## config.mk

```make
export PLATFORM = asap7
export DESIGN_NAME = multi_channel_counter_display_flat
export DESIGN_NICKNAME = d
export VERILOG_FILES = /design/src/rtl/multi_channel_counter_display_if.sv /design/src/rtl/multi_channel_counter_display.sv /design/src/flat_wrapper.sv
export SDC_FILE = /design/constraint.sdc
export NUM_CORES = 1
export LEC_CHECK = 0
export BUFFER_PORTS_ARGS = -buffer_cell BUFx2_ASAP7_75t_R
export CORE_MARGIN = 1
export CORE_UTILIZATION = 46
export CORNER = BC
export CTS_BUF_LIST = BUFx4_ASAP7_75t_R
export CTS_CLUSTER_SIZE = 20
export DETAILED_ROUTE_END_ITERATION = 12
export GPL_TIMING_DRIVEN = 1
export PLACE_DENSITY = 0.67
export SLEW_MARGIN = 5
export SYNTH_ARGS = -nofsm -noshare
export SYNTH_HDL_FRONTEND = slang
export SYNTH_SLANG_ARGS = --single-unit
```

## constraint.sdc

```tcl
# times in ps, capacitances in fF
create_clock -name clk -period 345 [get_ports clk]
set_clock_uncertainty 10 [all_clocks]
set_input_delay 17.25 -clock clk [delete_from_list [all_inputs] [get_ports clk]]
set_output_delay 17.25 -clock clk [all_outputs]
set_load 5 [all_outputs]
```

## src/rtl/multi_channel_counter_display_if.sv

```systemverilog
// multi_channel_counter_display_if: button pulses in, counts and 7-segment drive out
interface multi_channel_counter_display_if #(
    parameter int NUM_CH = 4,
    parameter int DIGITS = 2
);
    logic [NUM_CH-1:0]          inc;
    logic [NUM_CH-1:0]          dec;
    logic [NUM_CH-1:0]          clr;
    logic [NUM_CH*DIGITS*4-1:0] count;
    logic [NUM_CH-1:0]          ovf;
    logic [NUM_CH*DIGITS-1:0]   anode;
    logic [7:0]                 cathode;
    modport master (output inc, dec, clr, input count, ovf, anode, cathode);
    modport slave  (input inc, dec, clr, output count, ovf, anode, cathode);
endinterface

```

## src/rtl/multi_channel_counter_display.sv

```systemverilog
// multi_channel_counter_display: NUM_CH up/down HEX/DEC counters scanned onto one 7-segment bank
// Build option: define MCD_LEADING_ZERO_BLANK_EN to blank each channel's leading zero digits
module multi_channel_counter_display #(
    parameter int                NUM_CH    = 4,
    parameter int                DIGITS    = 2,
    parameter logic [NUM_CH-1:0] MODE_HEX  = 4'b0101,
    parameter int                CLK_PER   = 10,
    parameter int                REFR_RATE = 1000,
    parameter int                SCAN_CYC  = (1_000_000_000 / CLK_PER) / (REFR_RATE * NUM_CH * DIGITS)
) (
    input logic clk,
    input logic CPU_RESETN,
    multi_channel_counter_display_if.slave bus
);
    localparam int CW    = DIGITS * 4;
    localparam int TOTAL = NUM_CH * DIGITS;
    localparam int TW    = $clog2(SCAN_CYC);
    localparam int IW    = (TOTAL > 1) ? $clog2(TOTAL) : 1;
    localparam logic [6:0] GLYPH [16] = '{
        7'h40, 7'h79, 7'h24, 7'h30, 7'h19, 7'h12, 7'h02, 7'h78,
        7'h00, 7'h10, 7'h08, 7'h03, 7'h46, 7'h21, 7'h06, 7'h0E
    };

    // One ripple step of a multi-digit count; the extra top bit flags a full wrap
    function automatic logic [CW:0] step(input logic [CW-1:0] v, input logic up, input logic hex);
        logic [3:0] lim;
        logic [3:0] nib;
        logic       rip;
        lim  = hex ? 4'hF : 4'h9;
        rip  = 1'b1;
        step = '0;
        for (int i = 0; i < DIGITS; i++) begin
            nib = v[i*4 +: 4];
            step[i*4 +: 4] = !rip ? nib :
                             up   ? ((nib == lim)  ? 4'h0 : nib + 4'h1) :
                                    ((nib == 4'h0) ? lim  : nib - 4'h1);
            rip = rip && (up ? (nib == lim) : (nib == 4'h0));
        end
        step[CW] = rip;
    endfunction

    logic [TOTAL*4-1:0] cnt_all;
    logic [NUM_CH-1:0]  ovf_all;

    for (genvar c = 0; c < NUM_CH; c++) begin : g_ch
        logic [CW-1:0] cnt;
        logic          ov;
        logic [CW:0]   up_v;
        logic [CW:0]   dn_v;
        assign up_v = step(cnt, 1'b1, MODE_HEX[c]);
        assign dn_v = step(cnt, 1'b0, MODE_HEX[c]);
        // Channel counter: clear wins, inc with dec holds, a wrap latches the sticky overflow
        always_ff @(posedge clk or negedge CPU_RESETN) begin
            if (!CPU_RESETN) begin
                cnt <= '0;
                ov  <= 1'b0;
            end else if (bus.clr[c]) begin
                cnt <= '0;
                ov  <= 1'b0;
            end else if (bus.inc[c] && !bus.dec[c]) begin
                cnt <= up_v[CW-1:0];
                ov  <= ov | up_v[CW];
            end else if (bus.dec[c] && !bus.inc[c]) begin
                cnt <= dn_v[CW-1:0];
                ov  <= ov | dn_v[CW];
            end
        end
        assign cnt_all[c*CW +: CW] = cnt;
        assign ovf_all[c]          = ov;
    end

    // Slot k shows nibble k of the packed counts, so per-slot attributes are static wiring
    logic [TOTAL-1:0] blank;
    logic [TOTAL-1:0] dp;
    for (genvar k = 0; k < TOTAL; k++) begin : g_slot
        assign dp[k] = (k % DIGITS == 0) && ovf_all[k / DIGITS];
`ifdef MCD_LEADING_ZERO_BLANK_EN
        assign blank[k] = (k % DIGITS != 0) && (cnt_all[k*4 +: (DIGITS - k % DIGITS) * 4] == '0);
`else
        assign blank[k] = 1'b0;
`endif
    end

    logic [TW-1:0]    timer;
    logic [IW-1:0]    idx;
    logic [TOTAL-1:0] anode;
    logic [7:0]       cathode;

    // Slot timer and index; the display registers sample the current slot only on terminal count
    always_ff @(posedge clk or negedge CPU_RESETN) begin
        if (!CPU_RESETN) begin
            timer   <= '0;
            idx     <= '0;
            anode   <= '1;
            cathode <= 8'hFF;
        end else if (timer == TW'(SCAN_CYC - 1)) begin
            timer   <= '0;
            idx     <= (idx == IW'(TOTAL - 1)) ? '0 : idx + IW'(1);
            anode   <= ~(TOTAL'(1) << idx);
            cathode <= {~dp[idx], blank[idx] ? 7'h7F : GLYPH[cnt_all[idx*4 +: 4]]};
        end else begin
            timer <= timer + TW'(1);
        end
    end

    assign bus.count   = cnt_all;
    assign bus.ovf     = ovf_all;
    assign bus.anode   = anode;
    assign bus.cathode = cathode;
endmodule
```

## src/flat_wrapper.sv

```systemverilog
// flat-port wrapper written by rule: the top's interface ports become plain ports
module multi_channel_counter_display_flat 
#(
    parameter int                NUM_CH    = 4,
    parameter int                DIGITS    = 2,
    parameter logic [NUM_CH-1:0] MODE_HEX  = 4'b0101,
    parameter int                CLK_PER   = 10,
    parameter int                REFR_RATE = 1000,
    parameter int                SCAN_CYC  = (1_000_000_000 / CLK_PER) / (REFR_RATE * NUM_CH * DIGITS)
)
  (clk, CPU_RESETN, bus_inc, bus_dec, bus_clr, bus_count, bus_ovf, bus_anode, bus_cathode);
  multi_channel_counter_display_if #(.NUM_CH(NUM_CH), .DIGITS(DIGITS)) bus_i ();
  input logic clk;
  input logic CPU_RESETN;
  input wire logic [$bits(bus_i.inc)-1:0] bus_inc;
  input wire logic [$bits(bus_i.dec)-1:0] bus_dec;
  input wire logic [$bits(bus_i.clr)-1:0] bus_clr;
  output wire logic [$bits(bus_i.count)-1:0] bus_count;
  output wire logic [$bits(bus_i.ovf)-1:0] bus_ovf;
  output wire logic [$bits(bus_i.anode)-1:0] bus_anode;
  output wire logic [$bits(bus_i.cathode)-1:0] bus_cathode;
  assign bus_i.inc = bus_inc;
  assign bus_i.dec = bus_dec;
  assign bus_i.clr = bus_clr;
  assign bus_count = bus_i.count;
  assign bus_ovf = bus_i.ovf;
  assign bus_anode = bus_i.anode;
  assign bus_cathode = bus_i.cathode;
  multi_channel_counter_display #(.NUM_CH(NUM_CH), .DIGITS(DIGITS), .MODE_HEX(MODE_HEX), .CLK_PER(CLK_PER), .REFR_RATE(REFR_RATE), .SCAN_CYC(SCAN_CYC)) u_core (.clk(clk), .CPU_RESETN(CPU_RESETN), .bus(bus_i));
endmodule
```

==> run summary, run 1 <==
The violation count after the first detailed-routing iteration is 106. Measured against its own limit, the worst slew margin works out to 37.3%. The latest clock arrival within the worst-skew pair came out at 47 ps. The total routed wirelength is roughly 1400 microns. The average cell area after synthesis came out at 0.127 sq um. TritonCTS built the clock tree. The number of nets at the end of the flow is between 700 and 800. The fmax came out at about 3600 MHz. On the critical path the largest part of the delay comes from simple AND/OR/NAND/NOR gates. Setup slack on the worst reg-to-reg path comes out at 67 ps. By startpoint and endpoint, the worst setup path is classified as reg -> reg.

The synthesized cell area is around 72 sq um. The synthesis warning total came out at 1. The ratio of cells with drive above 1 in the final layout is roughly 34%.

The final weighted congestion in routability-driven placement is roughly 0.54. The final routed wire length divided by cell count is 1.76 microns. The synthesis-stage register bit count came out at 69. Cells fill 53.9% of the core in the end.

The count of max-cap constraint violations is 0. The worst reg-to-reg path cell count came out at 6. The synthesized instance count is 572.

The required time at the endpoint of the critical path came out at around 370 ps. The number of buffers and inverters on the critical path is 1. The number of global-route vias before repair is 5042.

The flow ran to the end, and the final reports show no timing, DRC or antenna violations. The number of fill cells in the layout is around 890. The maximum level of the CTS H-tree is 3. Compared with the post-synthesis result, the final layout area differs by 15.4%.

The number of cells on the critical path came out at 6. For this run, design rule violations remaining after detail routing come to 0. DFFASRHQNx1_ASAP7_75t_R takes more of the synthesized area than any other cell. The worst hold path belongs to the class in -> reg.

The worst register-to-register path begins at u_core.timer[0]$_DFF_PN0_. The max-slew violation total from the final report is 0. The number of top-level pins is 66. Among all flip-flop cells after synthesis, the most frequent one is DFFASRHQNx1_ASAP7_75t_R.

The number of iterations in the first detailed-routing pass came out at 4. The total power per unit cell area is 10500 nW/um^2. The top cell type's share of synthesized area came out at between 30% and 40%. Setup repair after global routing left no endpoint under its margin.

The type of element capturing the critical path is a register. The share of the clock period used by the worst path after layout came out at 80.7%. Global routing used 8.28% of the available tracks across all layers. The most common cell type on the critical path is OR5x1_ASAP7_75t_R. The number of rows created at floorplan is 46. In this run the horizontal extent of the chip is 14.5 microns.

The setup violation total in the final timing report came out at 0. 0 antenna diodes ended up in the layout. The post-cts hold buffer count came out at 17. The worst-case setup slack after placement is 74.0 ps. Entering global routing, the biggest net connects 52 pins. Clock-pin slew was measured on the worst setup and hold paths at 18 ps. After legalization and detailed placement, the total HPWL measured 1070 microns.

For this design, the slowest cell found on the critical path is OR5x1_ASAP7_75t_R. The core region is 155 sq um. The post-cts gate resize count is 0. In this run the deepest clock path goes through 2 buffers. The total leakage power is about 0.046 uW. The overall die area is 212 sq um. The clock period minus final worst setup slack is roughly 280 ps. In the routed layout, each cell is associated on average with a via count of about 6.8.

The hold violation count in the final report is 0. On the worst path, the slowest cell contributes a delay of 69 ps. The signal on the critical path passes through OR2x2 > OR5x1 > OR5x1 > BUFx3 > NAND2x1 > OA21x2.

The buffer count from post-CTS setup fixing is 0. The sequential element share of the synthesized area came out at about 36%. STA classifies the critical path startpoint as a register.

In this run the worst path has a maximum fanout of 18. The post-layout worst setup margin is 66.6 ps. VDD sags by at most 0.00232 V.

The tree is rooted in a BUFx4_ASAP7_75t_R. After synthesis, the netlist uses 42 different library cells. The wire length of the first global-routing pass is 2330 microns. The setup TNS came out at 0 ps. The detailed router placed 5452 vias in this run. The number of clock buffers added by TritonCTS is 9.

The starting density of the core came out at a little under half. The y dimension of the die is approximately 15 microns. The worst hold path stage count came out at 5.

The total grt overflow came out at 0. Tracing the worst setup path back leads to its startpoint at u_core.timer[0]$_DFF_PN0_. The async set-or-reset flop fraction in the synthesized netlist is 100%. For the worst setup path, the data arrival time is 302 ps. The count of clock tree sinks is 69. The endpoint of the most critical setup path is u_core.bus.anode[4]$_DFFE_PN1P_.

The transition time at the pin with the least slew margin is 201 ps. Once detail routing completed, the nets flagged for antenna violations numbered 0. The critical register-to-register path endpoint is u_core.bus.anode[4]$_DFFE_PN1P_. The number of buffers inserted by port buffering is 65. After synthesis, the cell types taking the most area are DFFASRHQNx1_ASAP7_75t_R 36%, AND2x2_ASAP7_75t_R 6.6%, AO21x1_ASAP7_75t_R 5.8%.
[cell usage in the layout, fill, tap and decap left out, types with 23 or more instances in the layout]
cell type                count
AND2x2_ASAP7_75t_R          55
AND3x1_ASAP7_75t_R          40
AO21x1_ASAP7_75t_R          48
BUFx2_ASAP7_75t_R           82
DFFASRHQNx1_ASAP7_75t_R     69
INVx1_ASAP7_75t_R           75
NAND2x1_ASAP7_75t_R         46
OA21x2_ASAP7_75t_R          24
OR3x1_ASAP7_75t_R           23
TIEHIx1_ASAP7_75t_R         69
[power breakdown]
part / total (uW) / switching [uW] / internal [uW]
sequential: 289 / 57.0 / 232
combinational: 402 / 205 / 197
clock: 185 / 113 / 71.7
total: 875 / 375 / 500
[cell type report]
| cell class | count | area (sq um) | area share (%) |
|---|---|---|---|
| Tie cell | 69 | 3.02 | 3.61 |
| Clock inverter | 7 | 0.496 | 0.593 |
| Multi-Input combinational cell | 392 | 40.3 | 48.3 |
| Tap cell | 92 | 2.68 | 3.21 |
| Inverter | 76 | 3.34 | 4.00 |
| Sequential cell | 69 | 26.2 | 31.3 |
| Clock buffer | 9 | 0.919 | 1.10 |
| Timing Repair Buffer | 89 | 6.59 | 7.89 |
[metrics by stage]
| stage | total power [uW] | hold WS, ps | instances | area, sq um |
|---|---|---|---|---|
| after floorplan | 633 | -18.5 | 640 | 75.4 |
| after global routing | 908 | 3.14 | 803 | 83.5 |
| after CTS | 878 | 2.06 | 803 | 83.5 |
| after detailed placement | 690 | 23.0 | 770 | 80.9 |
| final | 875 | 4.34 | 803 | 83.5 |
| after global placement | 687 | 22.6 | 770 | 80.9 |
[cells in the mapped netlist (all sizes together) (4+ instances only)]
library cell,count
DFFASRHQN,69
INV,76
AND4,18
AO22,4
AND3,41
OR4,11
OR2,7
XNOR2,21
OR3,26
BUF,34
OA21,24
AOI21,9
NOR2,18
AND2,55
OAI22,4
NAND2,46
OR5,5
OAI21,16
OA211,13
XOR2,4
AO32,4
AO21,48
[per-layer routing]
metal  track usage [%]  wire (microns)  up-vias
M2                19.4             578     3011
M1                   -               -     2132
M3                16.4             701      265
M7                   0               0        -
M4                2.05             100       44
M5                2.51              35        0
M6                   0               0        0
[worst min-delay path by stage]
stage | from | end | slack, ps
6_report | bus_clr[2] | u_core.g_ch[2].cnt[6]$_DFFE_PN0P_ | 4
4_1_cts | bus_inc[1] | u_core.g_ch[1].cnt[1]$_DFFE_PN0P_ | 2
5_1_grt | bus_dec[3] | u_core.g_ch[3].cnt[3]$_DFFE_PN0P_ | 3
3_5_place_dp | bus_clr[0] | u_core.g_ch[0].cnt[2]$_DFFE_PN0P_ | 23
3_3_place_gp | bus_clr[0] | u_core.g_ch[0].cnt[2]$_DFFE_PN0P_ | 23
2_1_floorplan | CPU_RESETN | u_core.bus.anode[0]$_DFFE_PN1P_ | -19
[logic make-up after synthesis]
group | Yosys count | synth area share (%)
adders and majority gates | 1 | 0.181
other | 1 | 0.0604
buffers and inverters | 110 | 8.08
and+or+nand+nor | 234 | 30.0
xor gates and xnor gates | 25 | 5.56
AOI/OAI and AO/OA | 132 | 20.0
DFF | 69 | 36.1
[flip-flops by register name (all words and copies together), names as in the netlist]
name	flops
u_core.timer	14
u_core.bus.anode	8
u_core.g_ch.ov	4
u_core.g_ch.cnt	32
u_core.bus.cathode	8
u_core.idx	3
[worst register-to-register path, delay by kind of cell (launching register included)]
| kind | cells | stage delay, ps |
|---|---|---|
| flops | 1 | 54 |
| simple gates | 4 | 139 |
| buf+inv | 1 | 45 |
| compound gates | 1 | 16 |
Power figures use the tool's default switching activity.
==> run 2: changes to the inputs <==
clock period = 290 ps   (was 345 ps; I/O delays follow)
==> run 2 against run 1 <==
Sequential power increased by 16%. Sequential share of layout area is 0.38 points lower. Non-clock buffer count is 12 higher. First-iteration DRC count decreased by 8.5%. Core utilization rose by 0.67 points. Clock power rose by 15%. Critical endpoint is now u_core.bus.cathode[3]$_DFFE_PN1P_. Largest power group unchanged. Highest routed layer unchanged.
==> run summary, run 2 (synthesis results as in run 1) <==
The number of nets at the end of the flow came out at 732 (+1.7%). Counting flops per register, the top entry is u_core.g_ch.cnt. The largest vdd supply drop came out at 0.00318 V (+37%).

The maximum net fanout on the critical path came out at 22 (+4). The number of vias per cell came out at 6.69 (-1.5%). The required time at the endpoint of the critical path was 313 ps (-56 ps). The number of iterations in the first detailed-routing pass came out at 3 (-1). The path class of the tightest hold or removal check is in -> reg. The number of buffers created by CTS is 9 (unchanged). The post-detailed-route count of antenna-violating nets is 0 (unchanged). Following the worst setup path forward leads to its endpoint at u_core.bus.cathode[3]$_DFFE_PN1P_. The antenna diode count is 0 (unchanged). The layout overhead on the synthesized area is 16.8%.

The number of global-route vias before repair is 4932 (-2.2%). The number of top-level pins is 66 (unchanged). The clock-pin slew on the worst setup and hold paths came out at 16 ps (-2 ps). The endpoint identified for the worst register-to-register timing path is u_core.bus.cathode[3]$_DFFE_PN1P_. The HPWL after detailed placement came out at 1090 microns (+2.2%).

The latest clock arrival within the worst-skew pair is 47 ps (about the same). The type of the worst setup path is reg -> reg. The sequential cell area came out at 26.2 sq um (unchanged). The worst slew slack as a fraction of its limit is 73.4% (+36 points). The final weighted congestion in routability-driven placement is 0.553 (+1.5%). The total routed wirelength was 1420 microns (unchanged). The M2 wire length is 566 microns (-2.1%). The area used by multi-input combinational logic came out at 40.3 sq um (unchanged). The sum of M3 wire segment lengths after detailed routing came out at 706 microns (+0.71%). The largest net degree at the start of global routing came out at 23 (-56%). The ratio of cells with drive above 1 in the final layout was 34.8% (+1.0 points). The DRC violation count after routing is 0 (unchanged). The number of buffers between clock root and the deepest sink came out at 2 (unchanged). The run finished with clean final reports. The number of flip-flops under the largest register name came out at 32 (unchanged). Leaving out fill and tap cells, the most frequent cell in the layout is BUFx2_ASAP7_75t_R.

The clock tree from TritonCTS is done. The hold violation count in the final report is 0 (unchanged). The number of fill cells in the layout is 824 (-7.0%). The overall fraction of global-route tracks in use came to 8.30% (+0.015 points). The count of clock tree sinks is 69 (unchanged). In the final layout, the registers with the most flip-flops are u_core.g_ch.cnt x32, u_core.timer x14. The total leakage power was 0.0473 uW (+3.0%).

The critical path starts at u_core.idx[1]$_DFFE_PN0P_. Setup repair after global routing left no endpoint under its margin. The number of rows created at floorplan is 46 (unchanged).

The number of buffers inserted by port buffering is 65 (unchanged). The setup TNS is 0 ps (unchanged). The number of vias in the routed layout came out at 5446 (-0.11%). The count of max-cap constraint violations is 0 (unchanged).

The flop-to-flop setup slack came out at 23 ps (-44 ps). The total power per unit cell area was 12400 nW/um^2 (+18%). The cell sitting at the root of the clock tree is a BUFx4_ASAP7_75t_R. The maximum level of the CTS H-tree is 3 (unchanged). The die width came out at 14.5 microns (unchanged).

The data arrival time of the critical path is 290 ps (-12 ps). The worst register-to-register path begins at u_core.idx[1]$_DFFE_PN0P_. The total grt overflow is 0 (unchanged). The type of element capturing the critical path is a register. The final routed wire length divided by cell count was 1.74 microns (-1.4%). The starting density of the core is 46.7% (unchanged). The M4 wire length is 103 microns (+3.0%).

The overall die area was 212 sq um (unchanged). The clock period minus final worst setup slack came out at 267 ps (-11.5 ps). The transition time at the pin with the least slew margin came out at 85.2 ps (-116 ps). The setup violation total in the final timing report is 0 (unchanged). The max-slew violation total from the final report is 0 (unchanged).

The worst hold path stage count was 4 (-1). STA classifies the critical path startpoint as a register. The share of the clock period used by the worst path after layout was 92.0% (+11 points). The fmax is 3750 MHz (+4.3%). The y dimension of the die is 14.5 microns (unchanged).

The total core area is 155 sq um (unchanged). The worst reg-to-reg path cell count was 8 (+2). The final worst hold slack came out at 4.63 ps (+0.293 ps). The wire length of the first global-routing pass is 2320 microns (-0.56%). Leaving out fill and tap cells, the most frequent cells in the layout are 87 x BUFx2_ASAP7_75t_R, 75 x INVx1_ASAP7_75t_R, 69 x DFFASRHQNx1_ASAP7_75t_R, 69 x TIEHIx1_ASAP7_75t_R, 55 x AND2x2_ASAP7_75t_R. The violation count after the first detailed-routing iteration came out at 97 (-8.5%).
==> run 2: cell type report <==
| class | count | share of cell area, % |
|---|---|---|
| Sequential cell | 69 | 30.9 |
| Inverter | 76 | 3.95 |
| Timing Repair Buffer | 101 | 9.08 |
| Clock buffer | 10 | 1.21 |
| Multi-Input combinational cell | 392 | 47.7 |
| Clock inverter | 5 | 0.396 |
| Tap cell | 92 | 3.17 |
| Tie cell | 69 | 3.57 |
==> run 2: what timing repair did <==
action,in CTS,in global routing
endpoints found under the hold margin,63,1
setup buffers,0,0
resized for setup,0,0
hold buffers,21,1
==> run 2: per-layer routing <==
layer / global-route usage [%] / part of all wire, % / vias up
M7: 0 / 0 / -
M6: 0 / 0 / 0
M5: 2.62 / 2.8 / 0
M4: 2.16 / 7.3 / 43
M3: 16.1 / 50 / 258
M2: 19.6 / 40 / 2991
M1: - / - / 2154
==> run 2: stage by stage <==
step	std cells	util [%]	setup slack [ps]	cell area [sq um]	power, uW
2_1_floorplan	640	-	35.2	75.4	753
4_1_cts	813	54.5	25.7	84.5	1050
5_1_grt	814	54.6	15.7	84.6	1080
3_3_place_gp	777	52.7	31.0	81.6	824
6_report	814	54.6	23.1	84.6	1050
3_5_place_dp	777	52.7	28.1	81.6	828
==> run 2: worst min path at each step <==
stage                                                    to        from  slack [ps]
after floorplan             u_core.bus.anode[0]$_DFFE_PN1P_  CPU_RESETN         -21
after global placement    u_core.g_ch[0].cnt[2]$_DFFE_PN0P_  bus_clr[0]          21
after detailed placement  u_core.g_ch[0].cnt[2]$_DFFE_PN0P_  bus_clr[0]          21
after CTS                 u_core.bus.cathode[2]$_DFFE_PN1P_  CPU_RESETN         0.2
after global routing      u_core.g_ch[3].cnt[3]$_DFFE_PN0P_  bus_dec[3]           1
final                     u_core.g_ch[3].cnt[3]$_DFFE_PN0P_  bus_dec[3]           5
==> run 2: power breakdown <==
| group | total [uW] | internal [uW] | switching (uW) | leakage (uW) |
|---|---|---|---|---|
| sequential | 336 | 276 | 60.6 | 0.00719 |
| combinational | 496 | 241 | 255 | 0.0391 |
| clock | 213 | 89.1 | 124 | 0.000973 |
==> run 2: worst max-delay path, stage by stage, from the launching register on <==
cell,delay [ps]
DFFASRHQNx1_ASAP7_75t_R,48
BUFx3_ASAP7_75t_R,30
NAND2x1_ASAP7_75t_R,8
OA211x2_ASAP7_75t_R,26
OR3x1_ASAP7_75t_R,22
NAND2x1_ASAP7_75t_R,37
AND4x1_ASAP7_75t_R,32
AO21x1_ASAP7_75t_R,15
OA31x2_ASAP7_75t_R,19
==> run 3: changes to the inputs <==
REMOVE_ABC_BUFFERS = 1   (was not set)
==> run 3 against run 2 <==
Core utilization hardly changed. Sequential power decreased by 2%. Via count is 1.1% higher. Setup slack improved by 1.6 ps. First-iteration DRC count up 46%. Sequential share of layout area barely moved. Worst hold slack worse by 2.3 ps. Clock power rose by 7%. Critical endpoint is now u_core.timer[13]$_DFF_PN0_.
==> run summary, run 3 (synthesis results as in run 1) <==
The number of flip-flops under the largest register name is 32 (unchanged). The number of rows created at floorplan is 46 (unchanged). The most frequent standard cell in the layout excluding fill and tap cells is BUFx2_ASAP7_75t_R.

The number of buffers inserted by port buffering came out at 65 (unchanged). The largest registers in the layout are u_core.g_ch.cnt x32, u_core.timer x14. The total grt overflow came to 0 (unchanged). The clock period minus final worst setup slack is 265 ps (-1.63 ps).

The antenna diode count came out at 0 (unchanged). The number of vias per cell is 6.76 (+1.0%). The number of fill cells in the layout came out at 881 (+6.9%). The wire length of the first global-routing pass is 2320 microns (+0.13%). TritonCTS built the clock tree. The post-detailed-route count of antenna-violating nets came out at 0 (unchanged). The DRC violation count after routing was 0 (unchanged). The violation count after the first detailed-routing iteration came to 142 (+46%). The largest vdd supply drop came out at 0.00314 V (-1.2%).

The total routed wirelength is 1420 microns (unchanged). In this run the most used layer during global routing was M2. The setup violation total in the final timing report came to 0 (unchanged). The library cells used most frequently in the layout, excluding fill and tap cells, are 85 x BUFx2_ASAP7_75t_R, 75 x INVx1_ASAP7_75t_R, 69 x DFFASRHQNx1_ASAP7_75t_R, 69 x TIEHIx1_ASAP7_75t_R, 55 x AND2x2_ASAP7_75t_R. The count of max-cap constraint violations is 0 (unchanged).

The number of nets at the end of the flow came out at 732 (unchanged). The overall die area came out at 212 sq um (unchanged). The buffer count from post-CTS setup fixing came out at 0 (unchanged). The transition time at the pin with the least slew margin came out at 146 ps (+60.7 ps). The worst slew slack as a fraction of its limit was 54.4% (-19 points). The global routing usage on M4 is 2.12% (-0.038 points). The largest net degree at the start of global routing is 36 (+57%). The total core area is 155 sq um (unchanged).

The latest clock arrival within the worst-skew pair was 47 ps (about the same). The die width was 14.5 microns (unchanged). The number of vias in the routed layout came to 5508 (+1.1%). The total leakage power is 0.0471 uW (-0.41%). The worst setup path is captured at a register. The number of iterations in the first detailed-routing pass is 4 (+1). The share of the clock period used by the worst path after layout came out at 91.5% (-0.56 points). The final weighted congestion in routability-driven placement came out at 0.568 (+2.7%).

The M2 track demand over resource in global routing is 18.7% (-0.90 points). CTS placed an instance of BUFx4_ASAP7_75t_R at the clock tree root. The post-layout worst setup margin came to 24.7 ps (+1.63 ps). The layout overhead on the synthesized area came out at 16.9% (about the same). The required time at the endpoint of the critical path is 314 ps (about the same).

The worst setup path is of the reg -> reg kind. The max-slew violation total from the final report was 0 (unchanged). The count of placed standard cells including taps came out at 779 (+0.26%).

The number of buffers between clock root and the deepest sink is 2 (unchanged). The maximum net fanout on the critical path is 5 (-77%). The fmax came out at 3770 MHz (+0.61%). The setup TNS was 0 ps (unchanged).

The final core utilization is 54.6% (about the same). In this run the worst hold path is classified as in -> reg. The M3 capacity usage during global routing was 16.6% (+0.45 points). Setup repair after global routing left no endpoint under its margin. The flow ran to the end, and the final reports show no timing, DRC or antenna violations.

The hold violation count in the final report came out at 0 (unchanged). The startpoint class of the critical path is a register. The y dimension of the die was 14.5 microns (unchanged).

The total power per unit cell area came out at 12500 nW/um^2 (+1.5%). The data arrival time of the critical path was 289 ps (about the same). The register ranked first by flip-flop count is u_core.g_ch.cnt.

The number of top-level pins came to 66 (unchanged). The worst-case setup slack after placement is 28.3 ps (+0.210 ps). The number of buffers created by CTS came out at 9 (unchanged). The starting density of the core came out at 46.7% (unchanged).

The post-cts hold buffer count came out at 20 (-4.8%). The maximum level of the CTS H-tree came to 3 (unchanged). The post-cts gate resize count came to 0 (unchanged). The ratio of cells with drive above 1 in the final layout is 34.9% (+0.090 points). The HPWL after detailed placement came to 1090 microns (-0.30%). The final routed wire length divided by cell count came out at 1.74 microns (-0.12%).

The overall fraction of global-route tracks in use came to 8.31% (+0.0086 points). The number of global-route vias before repair is 5156 (+4.5%). The post-layout instance count excluding filler cells came out at 815 (+0.12%). The count of clock tree sinks is 69 (unchanged). The clock-pin slew on the worst setup and hold paths came out at 16 ps (about the same).
-- run 3: cell count changes in the layout (fill, tap and decap cells not counted), sizes merged --
cell / previous run / this run
BUF: 111 / 112
-- run 3: layout make-up --
class	count	area, sq um	area share (%)
multi-input cells	392	40.3	47.7
well taps	92	2.68	3.17
repair buffers	101	7.60	8.98
clock buffers	11	1.12	1.33
flip-flops and latches	69	26.2	30.9
clock inverters	5	0.350	0.414
tie cells	69	3.02	3.57
inverters	76	3.34	3.95
-- run 3: layer usage --
metal,vias up,wire (microns)
M7,-,0
M4,65,113
M3,282,706
M5,0,54
M1,2156,-
M6,0,0
M2,3005,540
-- run 3: critical path, stage by stage, from the launching register on --
cell and delay (ps):
DFFASRHQNx1_ASAP7_75t_R 54, OR4x2_ASAP7_75t_R 39, OR4x2_ASAP7_75t_R 38, OR3x2_ASAP7_75t_R 31, OR3x2_ASAP7_75t_R 29, OR2x6_ASAP7_75t_R 21
OAI21x1_ASAP7_75t_R 9, AND3x2_ASAP7_75t_R 21
-- run 3: stage by stage --
step	hold slack, ps	total power, uW	cell area (sq um)
after floorplan	-21.3	732	72.9
after global placement	19.7	827	81.7
after detailed placement	20.0	832	81.7
after CTS	0.402	1070	84.6
after global routing	1.47	1100	84.6
final	2.30	1060	84.6
-- run 3: report_power, final --
part           total, uW  switching, uW  internal (uW)
Clock                228            130           97.8
Combinational        504            261            243
Sequential           329           53.5            275
-- run 3: final timing paths --
check / startpoint / end / slack (ps) / depth (start not counted)
setup / recovery: u_core.timer[0]$_DFF_PN0_ / u_core.timer[13]$_DFF_PN0_ / 25 / 7
hold reg to reg: u_core.timer[0]$_DFF_PN0_ / u_core.timer[0]$_DFF_PN0_ / 30 / 0
min in group asynchronous: CPU_RESETN / u_core.timer[13]$_DFF_PN0_ / 9 / 3
setup reg to reg: u_core.timer[0]$_DFF_PN0_ / u_core.timer[13]$_DFF_PN0_ / 25 / 7
hold / removal: bus_inc[1] / u_core.g_ch[1].cnt[2]$_DFFE_PN0P_ / 2 / 4
max in group asynchronous: CPU_RESETN / u_core.g_ch[1].cnt[0]$_DFFE_PN0P_ / 199 / 4
